### config.mk
export PLATFORM = ihp-sg13g2
export DESIGN_NAME = spi_responder
export DESIGN_NICKNAME = d
export VERILOG_FILES = /design/src/rtl/spi_resp_pkg.sv /design/src/rtl/spi_sync_edge.sv /design/src/rtl/spi_responder.sv
export SDC_FILE = /design/constraint.sdc
export NUM_CORES = 1
export LEC_CHECK = 0
export BUFFER_PORTS_ARGS = -buffer_cell sg13g2_buf_2
export CAP_MARGIN = 20
export CORE_MARGIN = 30
export CORE_UTILIZATION = 55
export DETAILED_ROUTE_END_ITERATION = 8
export HOLD_SLACK_MARGIN = 0.08
export PLACE_DENSITY_LB_ADDON = 0.3
export SYNTH_ARGS = -nofsm -noshare
export SYNTH_HDL_FRONTEND = slang
export SYNTH_SLANG_ARGS = --single-unit
### constraint.sdc
create_clock -name clk_i -period 3.9 [get_ports clk_i]
set_input_delay 0.78 -clock clk_i [delete_from_list [all_inputs] [get_ports clk_i]]
set_output_delay 0.78 -clock clk_i [all_outputs]
set_load 0.05 [all_outputs]
### src/rtl/spi_resp_pkg.sv
// Shared types and constants for the SPI responder.
`timescale 1ns/1ps
package spi_resp_pkg;
  localparam int NREGS        = 16;
  localparam int AW           = 4;
  localparam int CMD_RD_BIT   = 7;
  localparam int CMD_ADDR_LSB = 0;
  localparam int CMD_ADDR_MSB = 3;

  typedef enum logic [2:0] {
    ST_IDLE,
    ST_CMD,
    ST_WDATA,
    ST_RDATA,
    ST_SKIP
  } state_t;
endpackage

### src/rtl/spi_sync_edge.sv
// Two-flop synchronizer for an asynchronous pin plus one delay flop for
// edge detection. Pulses are one CLK wide and appear two CLK after the pin
// edge, so the action they trigger lands on the third CLK.
`timescale 1ns/1ps
module spi_sync_edge #(
  parameter logic RST_VAL = 1'b0
) (
  input  logic clk_i,
  input  logic rst_i,
  input  logic d_i,
  output logic level_o,
  output logic rise_o,
  output logic fall_o
);
  logic s1_q, s2_q, s3_q;

  // synchronizer chain and edge-detect delay flop
  always_ff @(posedge clk_i or posedge rst_i) begin
    if (rst_i) begin
      s1_q <= RST_VAL;
      s2_q <= RST_VAL;
      s3_q <= RST_VAL;
    end else begin
      s1_q <= d_i;
      s2_q <= s1_q;
      s3_q <= s2_q;
    end
  end

  assign level_o = s2_q;
  assign rise_o  = s2_q & ~s3_q;
  assign fall_o  = ~s2_q & s3_q;
endmodule

### src/rtl/spi_responder.sv
// SPI target (CPHA=0, CPOL selectable) with a 16 x 8 register file.
// Command byte: bit 7 = read, bits 3:0 = address. Optional feature macro:
// SPI_RESP_AUTOINC_EN enables address auto-increment bursts; without it,
// only the first data byte of a frame is acted upon.
`timescale 1ns/1ps
module spi_responder
  import spi_resp_pkg::*;
#(
  parameter logic       CPOL   = 1'b0,
  parameter logic [7:0] IDBYTE = 8'h5A
) (
  input  logic          clk_i,
  input  logic          rst_i,
  input  logic          sck_i,
  input  logic          nss_i,
  input  logic          mosi_i,
  output logic          miso_o,
  output logic          miso_oe_o,
  input  logic [AW-1:0] laddr_i,
  input  logic          lwe_i,
  input  logic [7:0]    lwdata_i,
  output logic [7:0]    lrdata_o,
  output logic          wstb_o,
  output logic [AW-1:0] waddr_o
);
  logic sck_lvl, sck_rise, sck_fall;
  logic nss_lvl, nss_rise, nss_fall;
  logic mosi_lvl, mosi_rise, mosi_fall;
  logic unused_sync;

  spi_sync_edge #(.RST_VAL(CPOL)) u_sync_sck (
    .clk_i(clk_i), .rst_i(rst_i), .d_i(sck_i),
    .level_o(sck_lvl), .rise_o(sck_rise), .fall_o(sck_fall));

  // nSS resets low so a reset taken mid-frame cannot fake a frame start;
  // the frame is ignored until the master raises and lowers nSS again.
  spi_sync_edge #(.RST_VAL(1'b0)) u_sync_nss (
    .clk_i(clk_i), .rst_i(rst_i), .d_i(nss_i),
    .level_o(nss_lvl), .rise_o(nss_rise), .fall_o(nss_fall));

  spi_sync_edge #(.RST_VAL(1'b0)) u_sync_mosi (
    .clk_i(clk_i), .rst_i(rst_i), .d_i(mosi_i),
    .level_o(mosi_lvl), .rise_o(mosi_rise), .fall_o(mosi_fall));

  assign unused_sync = &{1'b0, sck_lvl, nss_lvl, mosi_rise, mosi_fall};

  logic lead, trail;
  assign lead  = CPOL ? sck_fall : sck_rise;
  assign trail = CPOL ? sck_rise : sck_fall;

  state_t          state_q, state_d;
  logic [2:0]      bitcnt_q, bitcnt_d;
  logic [7:0]      rx_q, rx_d, tx_q, tx_d, rx_byte;
  logic            miso_q, miso_d, oe_q, oe_d, wstb_q, wstb_d, spi_we;
  logic [AW-1:0]   addr_q, addr_d, waddr_q, waddr_d;
  logic [7:0]      regs_q [NREGS];
`ifdef SPI_RESP_AUTOINC_EN
  logic [AW-1:0]   addr_inc;
  assign addr_inc = addr_q + 1'b1;
`endif

  assign rx_byte = {rx_q[6:0], mosi_lvl};

  // state and datapath registers
  always_ff @(posedge clk_i or posedge rst_i) begin
    if (rst_i) begin
      state_q  <= ST_IDLE;
      bitcnt_q <= '0;
      rx_q     <= '0;
      tx_q     <= IDBYTE;
      miso_q   <= 1'b0;
      oe_q     <= 1'b0;
      addr_q   <= '0;
      wstb_q   <= 1'b0;
      waddr_q  <= '0;
    end else begin
      state_q  <= state_d;
      bitcnt_q <= bitcnt_d;
      rx_q     <= rx_d;
      tx_q     <= tx_d;
      miso_q   <= miso_d;
      oe_q     <= oe_d;
      addr_q   <= addr_d;
      wstb_q   <= wstb_d;
      waddr_q  <= waddr_d;
    end
  end

  // bit layer, command decode and frame boundaries; a frame end in the same
  // CLK as the completing lead edge still lets that byte's write commit
  always_comb begin
    state_d  = state_q;
    bitcnt_d = bitcnt_q;
    rx_d     = rx_q;
    tx_d     = tx_q;
    miso_d   = miso_q;
    oe_d     = oe_q;
    addr_d   = addr_q;
    waddr_d  = waddr_q;
    wstb_d   = 1'b0;
    spi_we   = 1'b0;
    if (state_q != ST_IDLE) begin
      if (lead) begin
        rx_d     = rx_byte;
        bitcnt_d = bitcnt_q + 3'd1;
        if (bitcnt_q == 3'd7) begin
          tx_d = 8'h00;
          case (state_q)
            ST_CMD: begin
              addr_d = rx_byte[CMD_ADDR_MSB:CMD_ADDR_LSB];
              if (rx_byte[CMD_RD_BIT]) begin
                state_d = ST_RDATA;
                tx_d    = regs_q[rx_byte[CMD_ADDR_MSB:CMD_ADDR_LSB]];
              end else begin
                state_d = ST_WDATA;
              end
            end
            ST_WDATA: begin
              spi_we  = 1'b1;
              wstb_d  = 1'b1;
              waddr_d = addr_q;
`ifdef SPI_RESP_AUTOINC_EN
              addr_d  = addr_inc;
`else
              state_d = ST_SKIP;
`endif
            end
            ST_RDATA: begin
`ifdef SPI_RESP_AUTOINC_EN
              addr_d  = addr_inc;
              tx_d    = regs_q[addr_inc];
`else
              state_d = ST_SKIP;
`endif
            end
            default: ;
          endcase
        end
      end
      // The first trail after a byte boundary presents bit 7 of the freshly
      // loaded byte; later trails shift.
      if (trail) begin
        if (bitcnt_q == 3'd0) begin
          miso_d = tx_q[7];
        end else begin
          miso_d = tx_q[6];
          tx_d   = {tx_q[6:0], 1'b0};
        end
      end
    end
    if (nss_fall) begin
      state_d  = ST_CMD;
      bitcnt_d = '0;
      tx_d     = IDBYTE;
      miso_d   = IDBYTE[7];
      oe_d     = 1'b1;
    end
    if (nss_rise) begin
      state_d  = ST_IDLE;
      bitcnt_d = '0;
      miso_d   = 1'b0;
      oe_d     = 1'b0;
    end
  end

  // register file; an SPI commit beats a local write to the same address
  always_ff @(posedge clk_i or posedge rst_i) begin
    if (rst_i) begin
      for (int i = 0; i < NREGS; i++) regs_q[i] <= 8'h00;
    end else begin
      for (int i = 0; i < NREGS; i++) begin
        if (spi_we && addr_q == AW'(i))
          regs_q[i] <= rx_byte;
        else if (lwe_i && laddr_i == AW'(i))
          regs_q[i] <= lwdata_i;
      end
    end
  end

  assign lrdata_o  = regs_q[laddr_i];
  assign miso_o    = miso_q;
  assign miso_oe_o = oe_q;
  assign wstb_o    = wstb_q;
  assign waddr_o   = waddr_q;
endmodule

==> results of run 1 <==
==> worst reg2reg max path: stages, from the launching register on <==
cell and delay [ps]:
dfrbpq_1 240, nor2b_2 170, nand3_1 330, nor4_2 270
nand3_1 720, mux2_1 270
==> path summary, 6_finish.rpt <==
kind,startpoint,endpoint
worst max-delay path,laddr_i[0],lrdata_o[7]
worst min-delay path,u_sync_mosi.s1_q$_DFF_PP0_,u_sync_mosi.level_o$_DFF_PP0_
worst max register to register,bitcnt_q[2]$_DFFE_PP0P_,regs_q[118]$_DFFE_PP0P_
worst min register to register,u_sync_mosi.s1_q$_DFF_PP0_,u_sync_mosi.level_o$_DFF_PP0_
max in group asynchronous,rst_i,regs_q[114]$_DFFE_PP0P_
min in group asynchronous,rst_i,regs_q[48]$_DFFE_PP0P_
==> cell usage after synthesis (9+ instances only) <==
master    number
nand3_1       15
nor2_1        28
nor3_1        14
mux2_1       268
nor2b_1       15
nand2_1       26
a21oi_1       17
mux4_1        73
inv_1          9
dfrbpq_1     168
o21ai_1       18
buf_2         41
buf_1         51
==> state kept, by name, indices dropped and copies added, names as in the netlist <==
| register | flops |
|---|---|
| miso_o | 1 |
| u_sync_mosi.s1_q | 1 |
| u_sync_nss.s1_q | 1 |
| u_sync_sck.s1_q | 1 |
| tx_q | 8 |
| u_sync_sck.s3_q | 1 |
| bitcnt_q | 3 |
| u_sync_sck.level_o | 1 |
| addr_q | 4 |
| waddr_o | 4 |
| u_sync_nss.level_o | 1 |
| regs_q | 128 |
| u_sync_mosi.level_o | 1 |
| miso_oe_o | 1 |
| u_sync_nss.s3_q | 1 |
| state_q | 3 |
| wstb_o | 1 |
| rx_q | 7 |
==> final cells by class <==
cell class	instances	area (µm²)	area share (%)
Clock buffer	49	1504	7.497
Inverter	9	48.99	0.2442
Multi-Input combinational cell	513	9219	45.95
Clock inverter	8	43.55	0.2170
Timing Repair Buffer	132	1018	5.073
Sequential cell	168	8230	41.02
==> per-stage QoR <==
| stage | worst slack, ps | cell area [µm²] |
|---|---|---|
| final | 965.9 | 20060 |
| after global routing | 898.0 | 20060 |
| after CTS | 962.9 | 20060 |
| after detailed placement | 958.1 | 18520 |
| after global placement | 998.7 | 18520 |
| after floorplan | 55.62 | 18370 |
==> power breakdown <==
group / switching (W) / internal, W
sequential: 0.000213 / 0.00277
clock: 0.000597 / 0.00122
combinational: 0.000548 / 0.000714
==> kinds of logic after synthesis <==
kind of cell / Yosys count / synth area share (%)
multiplexers: 341 / 41.62
XOR/XNOR: 3 / 0.2371
AND/OR/NAND/NOR: 126 / 6.096
flip-flops: 168 / 44.81
AO/OA/AOI/OAI: 43 / 2.242
buffers and inverters: 109 / 4.989
==> metal layers <==
metal | GRT usage [%] | wire [µm] | part of all wire (%) | up-vias
Metal5 | 0.1772 | 199 | 0.51 | -
Metal4 | 0.3703 | 1339 | 3.5 | 10
Metal3 | 14.07 | 17470 | 45 | 169
Metal2 | 20.89 | 19640 | 51 | 3498
Metal1 | - | - | - | 3282
==> impl_metrics.toml, run 1 <==
[cells_and_area]
fin_nets = 891
fillers = 1545
fin_util_pct = 60.62
diodes = 0
fin_cells = 879
syn_to_final_growth_pct = 9.247
layout-drive-gt1-share_pct = 10.13
layout_common_cells = "mux2_1, dfrbpq_1, buf_1, mux4_1"
final_common_cell = "mux2_1"

[grt]
grt_overflow = 0
antenna_found_initial = 0
grt_usage_pct = 8.700
grt_pass1_vias = 7318
grt_max_degree = 17
grt_pass1_wl_mm = 57.66

[clock_network]
cts_setup_buffers = 0
cts-htree-levels = 5
ctsResizeCount = 0
cts-buffers-inserted = 49
clk_pin_slew_worst_paths_ps = 30
cts_root_buf = "buf_8"
cts_tree = "built"
clock-sinks = 168
clockBufferDepth = 3
clk_latency_ps = 380
cts_hold_buf = 0

[worst_setup_path]
critPathTopFamily = "buffers and inverters"
cp.required_ps = 3120
path_buf_inv = 4
cp_slowest_stage_delay_ps = 300
cp.depth = 6
critPathMaxFanout = 8
worst_setup_path_start_kind = "input port"
r2r_slack_ps = 1780
worst_path_max_delay_cell = "buf_1"
cp-end-kind = "output pin"
worstPathArrival_ps = 2150
crit_chain = "buf_2 -> buf_1 -> buf_1 -> mux4_1 -> mux4_1 -> buf_2"
worst-r2r-cell-count = 5
critPathKind = "in -> out"

[floorplan]
rows = 48
die_h_um = 242.7
fp.coreArea_um2 = 33090
start_util_pct = 55.49
ioPinCount = 33
nWellTaps = 0
die_w_um = 242.7
die-area_um2 = 58920

[yosys]
syn_inst = 790
ys_seq_area_share_pct = 44.81
ys_ff_latch = 168
netlist.area_leader.share_pct = 44.81
ys_warn_count = 1
ys_types = 29
syn-cell-area_um2 = 18370
syn_area_per_cell_um2 = 23.25
synth_nets = 808
synthFlopType = "dfrbpq_1"
synth_area_leaders = "dfrbpq_1, mux2_1, mux4_1, buf_2, buf_1"
synth_top_area_cell = "dfrbpq_1"

[detailed_routing]
drtPass1Iterations = 4
finalWirelength_mm = 38.65
drt_iter0_markers = 377
vias = 6959
avgRoutedWirePerCell_um = 43.97
drc = 0
avgViaCountPerCell = 7.917
ant_nets = 0

[timing]
worst_hold_slack_ps = 191.7
finalCritPeriodShare_pct = 75.23
hold_violations = 0
finalMaxSlewViolations = 0
worstMarginPinSlew_ps = 974.2
setup_viol = 0
tns_ps = 0
rsz0062_at_grt = "false"
fin_skew_ps = 12.99
relSlewSlack_pct = 61.15
timing.fmax_mhz = 340.8
min_period_ps = 2934
drv_fanout = 1

[place]
place_inst = 822
place_hpwl_mm = 28.10
place.gp.congestion = 0.4973
port-buffer-count = 32

[min_path]
hold_class = "reg -> reg"
min_path_cells = 0

[power]
ir_drop_mv = 2.680
leakagePower_nw = 970.7
power_w = 0.006068
power.density_nw_per_um2 = 302.5

[job]
max_cap_viol_count = 0

[status]
failed_checks = "max-fanout violations"
outcome = "complete, but fails checks"
(Power assumes the default switching activity.)
==> run 2, diff against run 1 <==
==> constraint.sdc (replaced) <==
create_clock -name clk_i -period 2.6 [get_ports clk_i]
set_input_delay 0.52 -clock clk_i [delete_from_list [all_inputs] [get_ports clk_i]]
set_output_delay 0.52 -clock clk_i [all_outputs]
set_load 0.05 [all_outputs]
==> run 2 against run 1 <==
Effect of this change:
- the flow still finishes with violations (max-fanout violations)
- worst hold slack improved by 2.8 ps
- largest cell class unchanged
- global-route usage is 0.064 points lower
- cell area up 0.72%
- highest routed layer unchanged
- largest power group unchanged
==> impl_metrics.toml, run 2 (same netlist as run 1, synthesis figures left out) <==
[detailed_routing]
drt_iter0_markers = 427
vias = 7073
avgViaCountPerCell = 7.876
finalWirelength_mm = 38.17
drtPass1Iterations = 4
ant_nets = 0
drc = 0
avgRoutedWirePerCell_um = 42.50

[floorplan]
die-area_um2 = 58920
die_h_um = 242.7
start_util_pct = 55.49
die_w_um = 242.7
ioPinCount = 33
fp.coreArea_um2 = 33090
rows = 48
nWellTaps = 0

[worst_setup_path]
cp-end-kind = "output pin"
critPathMaxFanout = 8
worst_setup_path_start_kind = "input port"
r2r_end = "regs_q[35]$_DFFE_PP0P_"
worstPathArrival_ps = 1670
worst-r2r-cell-count = 5
critPathKind = "in -> out"
reg2reg_from = "bitcnt_q[2]$_DFFE_PP0P_"
cp.required_ps = 2080
r2r_slack_ps = 830

[clock_network]
cts_hold_buf = 0
cts-htree-levels = 5
clk_pin_slew_worst_paths_ps = 30
ctsResizeCount = 0
cts-buffers-inserted = 49
cts_root_buf = "buf_8"
clk_latency_ps = 380
clock-sinks = 168
cts_tree = "built"
cts_setup_buffers = 0
clockBufferDepth = 3

[place]
place.gp.congestion = 0.5278
dp_slack_ps = 426.6
place_hpwl_mm = 29.10
port-buffer-count = 32

[cells_and_area]
register_area_um2 = 8230
top_register = "regs_q"
syn_to_final_growth_pct = 10.04
reg.largest.list = "regs_q: 128 flops, tx_q: 8 flops, rx_q: 7 flops"
fillers = 1526
layout_common_cells = "mux2_1, dfrbpq_1, buf_1, mux4_1, buf_2"
fin_nets = 910
diodes = 0
multiInputGateArea_um2 = 9219
final_common_cell = "mux2_1"
layout-drive-gt1-share_pct = 10.36
largest_register_ff_count = 128

[timing]
hold_violations = 0
fin_skew_ps = 8.246
relSlewSlack_pct = 81.31
worstMarginPinSlew_ps = 468.5
drv_fanout = 1
setup_viol = 0
tns_ps = 0
finalMaxSlewViolations = 0
rsz0062_at_grt = "false"
setup_slack_ps = 409.4
timing.fmax_mhz = 456.5
min_period_ps = 2191
finalCritPeriodShare_pct = 84.25

[grt]
grt_max_degree = 17
grt_pass1_vias = 7477
antenna_found_initial = 0
grt_pass1_wl_mm = 57.74
grt_overflow = 0
grt_usage_pct = 8.636

[status]
failed_checks = "max-fanout violations"
outcome = "complete, but fails checks"

[power]
leakagePower_nw = 964.4
p_sw_share_pct = 22.42
p_switching_w = 0.002043
power.density_nw_per_um2 = 450.8
combPwrFrac_pct = 20.5
ir_drop_mv = 4.167
internal_power_w = 0.007066
power_w = 0.009110
pwr-share-clk_pct = 29.8
p_seq_share_pct = 49.7

[job]
max_cap_viol_count = 0

[min_path]
hold_class = "reg -> reg"
holdPathEnd = "u_sync_nss.level_o$_DFF_PP0_"
min_path_cells = 0
min-delay-start = "u_sync_nss.s1_q$_DFF_PP0_"
-- run 2: cell types whose count changed in the layout (fill, tap and decap cells not counted), sizes merged --
cell,delta
buf,+19
-- run 2: power by group through the flow --
stage,Sequential (W),Clock [W],Combinational [W]
3_3_place_gp,0.00452,0,0.00179
5_1_grt,0.00456,0.00284,0.00199
4_1_cts,0.00451,0.00271,0.00186
3_5_place_dp,0.00453,0,0.00185
2_1_floorplan,0.00435,0,0.00151
6_report,0.00452,0.00271,0.00187
-- run 2: how the worst max path moves through the flow --
stage | startpoint | end | slack (ps) | depth (start not counted)
floorplan | rst_i | addr_q[0]$_DFFE_PP0P_ | 420 | 1
CTS | laddr_i[0] | lrdata_o[6] | 410 | 6
detailed placement | laddr_i[0] | lrdata_o[6] | 430 | 6
finish | laddr_i[0] | lrdata_o[6] | 410 | 6
global route | laddr_i[0] | lrdata_o[4] | 380 | 6
global placement | laddr_i[0] | lrdata_o[4] | 470 | 6
-- run 2: through the flow --
step | util [%] | instances | hold slack (ps) | instance area (µm²)
after global routing | 61.06 | 898 | 191.1 | 20210
after detailed placement | 56.39 | 841 | 188.5 | 18660
final | 61.06 | 898 | 194.5 | 20210
after CTS | 61.06 | 898 | 192.6 | 20210
after global placement | 56.39 | 841 | 185.8 | 18660
after floorplan | - | 790 | 183.6 | 18370
-- run 2: cell type report --
type | instances | area share (%)
clock inverter | 8 | 0.2155
inverter | 9 | 0.2514
clock buffer | 49 | 7.443
timing repair buffer | 151 | 5.746
multi-input combinational | 513 | 45.62
sequential | 168 | 40.73
-- run 2: routing by layer --
metal / wire (µm) / share of wire (%) / up-vias / GRT usage [%]
Metal3: 17620 / 46 / 204 / 14.17
Metal5: 40 / 0.10 / - / 0.03544
Metal2: 19430 / 51 / 3535 / 20.96
Metal1: - / - / 3332 / -
Metal4: 1084 / 2.8 / 2 / 0.06666
-- run 2: critical path, stage by stage --
cell and delay (ps):
buf_2 110, buf_2 160, buf_2 220, mux4_1 290
mux4_1 210, buf_2 150
==> run 3, diff against run 2 <==
--- a/config.mk
+++ b/config.mk
@@ -5,6 +5,7 @@
 export SDC_FILE = /design/constraint.sdc
 export NUM_CORES = 1
 export LEC_CHECK = 0
+export ABC_AREA = 1
 export BUFFER_PORTS_ARGS = -buffer_cell sg13g2_buf_2
 export CAP_MARGIN = 20
 export CORE_MARGIN = 30
==> constraint.sdc (replaced) <==
create_clock -name clk_i -period 1.9 [get_ports clk_i]
set_input_delay 0.38 -clock clk_i [delete_from_list [all_inputs] [get_ports clk_i]]
set_output_delay 0.38 -clock clk_i [all_outputs]
set_load 0.05 [all_outputs]
==> run 3 against run 2 <==
Effect of this change:
- the run still ends with max-fanout violations unresolved
- critical path type unchanged
- first-iteration DRC count increased to 2.7 times the previous value
- sequential share of layout area is 3.0 points lower
- highest routed layer unchanged
- routed wire length up 33%
- worst hold slack worse by 2.0 ps
- cell area increased by 7.9%
- largest cell class unchanged
- sequential power grew 39%
==> impl_metrics.toml, run 3 <==
[floorplan]
nWellTaps = 0
die_w_um = 249.7
die_h_um = 249.7
ioPinCount = 33
fp.coreArea_um2 = 35740
rows = 50
die-area_um2 = 62350
start_util_pct = 55.38

[worst_setup_path]
critPathTopFamily = "buffers and inverters"
path_buf_inv = 5
worst_path_max_delay_cell = "or4_1"
cp_slowest_stage_delay_ps = 230
worst-r2r-cell-count = 11
reg2reg_from = "u_sync_sck.level_o$_DFF_PP0_"
crit_chain = "buf_2 -> nand2_1 -> inv_1 -> buf_4 -> buf_1 -> a22oi_1 -> a21oi_1 -> or4_1 -> buf_2"
critPathKind = "in -> out"
cp-end-kind = "output pin"
worst_setup_path_start_kind = "input port"
cp.depth = 9
timing.critical_path.mode_cell = "buf_2"
worstPathArrival_ps = 1410
r2r_end = "regs_q[123]$_DFFE_PP0P_"
critPathMaxFanout = 8
cp.required_ps = 1520
r2r_slack_ps = 170

[yosys]
synth_top_area_cell = "dfrbpq_1"
ys_types = 23
synthXorXnorAreaFrac_pct = 0
syn-cell-area_um2 = 19790
netlist.area_leader.share_pct = 41.59
syn_area_per_cell_um2 = 13.20
synthTopCellsByCount = "nand2_1, nor2_1, nand3_1, dfrbpq_1, a21oi_1"
synth_comb_area_leader = "simple AND/OR/NAND/NOR gates"
ys_ff_latch = 168
synth.most_common_cell = "nand2_1"
synth_compound_area_share_pct = 11.83
synth_area_leaders = "dfrbpq_1, nand3_1, nand2_1, nor2_1, a21oi_1"
syn_inst = 1500
synthSimpleGateAreaFrac_pct = 37.80
ys_warn_count = 1
synth_mux_area_share_pct = 0
synth_nets = 1518
synthFlopType = "dfrbpq_1"
ys_seq_area_share_pct = 41.59

[timing]
worstMarginPinSlew_ps = 332.6
timing.fmax_mhz = 559.3
min_period_ps = 1788
tns_ps = 0
rsz0062_at_grt = "false"
setup_slack_ps = 111.9
drv_fanout = 1
relSlewSlack_pct = 86.74
hold_violations = 0
finalCritPeriodShare_pct = 94.11
finalMaxSlewViolations = 0
fin_skew_ps = 7.778
setup_viol = 0

[power]
p_seq_share_pct = 51.5
p_switching_w = 0.003236
ir_drop_mv = 13.78
pwr-share-clk_pct = 30.3
internal_power_w = 0.008972
leakagePower_nw = 984.1
p_sw_share_pct = 26.51
power.density_nw_per_um2 = 560.2
power_w = 0.01221
combPwrFrac_pct = 18.2

[detailed_routing]
vias = 11180
drt_iter0_markers = 1154
drtPass1Iterations = 5
avgRoutedWirePerCell_um = 30.57
avgViaCountPerCell = 6.734
finalWirelength_mm = 50.74
drc = 0
ant_nets = 0

[cells_and_area]
design_area_um2 = 21800
layout-drive-gt1-share_pct = 14.70
fin_nets = 1672
top_register = "regs_q"
syn_to_final_growth_pct = 10.12
largest_register_ff_count = 128
diodes = 0
reg.largest.list = "regs_q: 128 flops, tx_q: 8 flops, rx_q: 7 flops"
fillers = 1968
layout_common_cells = "nand2_1, nor2_1, nand3_1, dfrbpq_1, buf_1"
final_common_cell = "nand2_1"
fin_util_pct = 60.98

[clock_network]
cts_root_buf = "buf_8"
cts-buffers-inserted = 49
clockBufferDepth = 3
clk_pin_slew_worst_paths_ps = 30
clock-sinks = 168
cts_tree = "built"
clk_latency_ps = 380
cts-htree-levels = 5
cts_setup_buffers = 0

[min_path]
min_path_cells = 0
holdPathEnd = "u_sync_mosi.level_o$_DFF_PP0_"
hold_class = "reg -> reg"
min-delay-start = "u_sync_mosi.s1_q$_DFF_PP0_"

[grt]
grt_usage_pct = 10.72
grt_overflow = 0
grt_pass1_vias = 10580
grt_pass1_wl_mm = 76.23
antenna_found_initial = 0
grt_max_degree = 17

[place]
dp_slack_ps = 106.2
place_area_um2 = 20200
port-buffer-count = 32
place_hpwl_mm = 40.00
place.gp.congestion = 0.5588

[status]
outcome = "complete, but fails checks"
failed_checks = "max-fanout violations"

[job]
max_cap_viol_count = 0
-- run 3: cell families after synthesis --
kind of cell | after synthesis
AO/OA/AOI/OAI | 244
buffers and inverters | 196
flip-flops | 168
AND/OR/NAND/NOR | 892
-- run 3: through the flow --
| stage | instances | hold slack [ps] |
|---|---|---|
| after floorplan | 1500 | 183.6 |
| after global placement | 1600 | 184.5 |
| after CTS | 1660 | 194.1 |
| final | 1660 | 192.5 |
| after global routing | 1660 | 198.4 |
| after detailed placement | 1600 | 186.6 |
-- run 3: layout make-up --
| class | count | area, µm² | share of cell area [%] |
|---|---|---|---|
| clock inverters | 8 | 43.55 | 0.1998 |
| multi-input cells | 1136 | 9825 | 45.08 |
| flip-flops and latches | 168 | 8230 | 37.76 |
| clock buffers | 49 | 1504 | 6.901 |
| repair buffers | 220 | 1742 | 7.991 |
| inverters | 79 | 451.8 | 2.073 |
-- run 3: timing repair --
action,4_1_cts,5_1_grt
resized for setup,0,1
setup endpoints to repair,0,3
hold buffers,3,0
hold endpoints to repair,3,0
-- run 3: power by group through the flow --
| stage | sequential (W) | combinational, W | clock, W |
|---|---|---|---|
| 2_1_floorplan | 0.00598 | 0.00153 | 0 |
| 3_3_place_gp | 0.00632 | 0.00210 | 0 |
| 3_5_place_dp | 0.00631 | 0.00214 | 0 |
| 4_1_cts | 0.00628 | 0.00216 | 0.00371 |
| 5_1_grt | 0.00634 | 0.00242 | 0.00387 |
| 6_report | 0.00629 | 0.00222 | 0.00370 |
-- run 3: metal layers --
layer,routed length [µm],vias up,part of all wire [%],GRT usage (%)
Metal5,145,-,0.29,0
Metal3,22350,694,44,16.74
Metal2,22430,5090,44,25.69
Metal4,5822,15,11,1.517
Metal1,-,5379,-,-
-- run 3: how the worst max path moves through the flow --
stage,start,slack (ps),endpoint
after detailed placement,laddr_i[0],110,lrdata_o[2]
final,laddr_i[1],110,lrdata_o[0]
after global placement,laddr_i[0],90,lrdata_o[2]
after CTS,laddr_i[0],90,lrdata_o[2]
after global routing,laddr_i[1],10,lrdata_o[0]
after floorplan,laddr_i[0],370,lrdata_o[5]
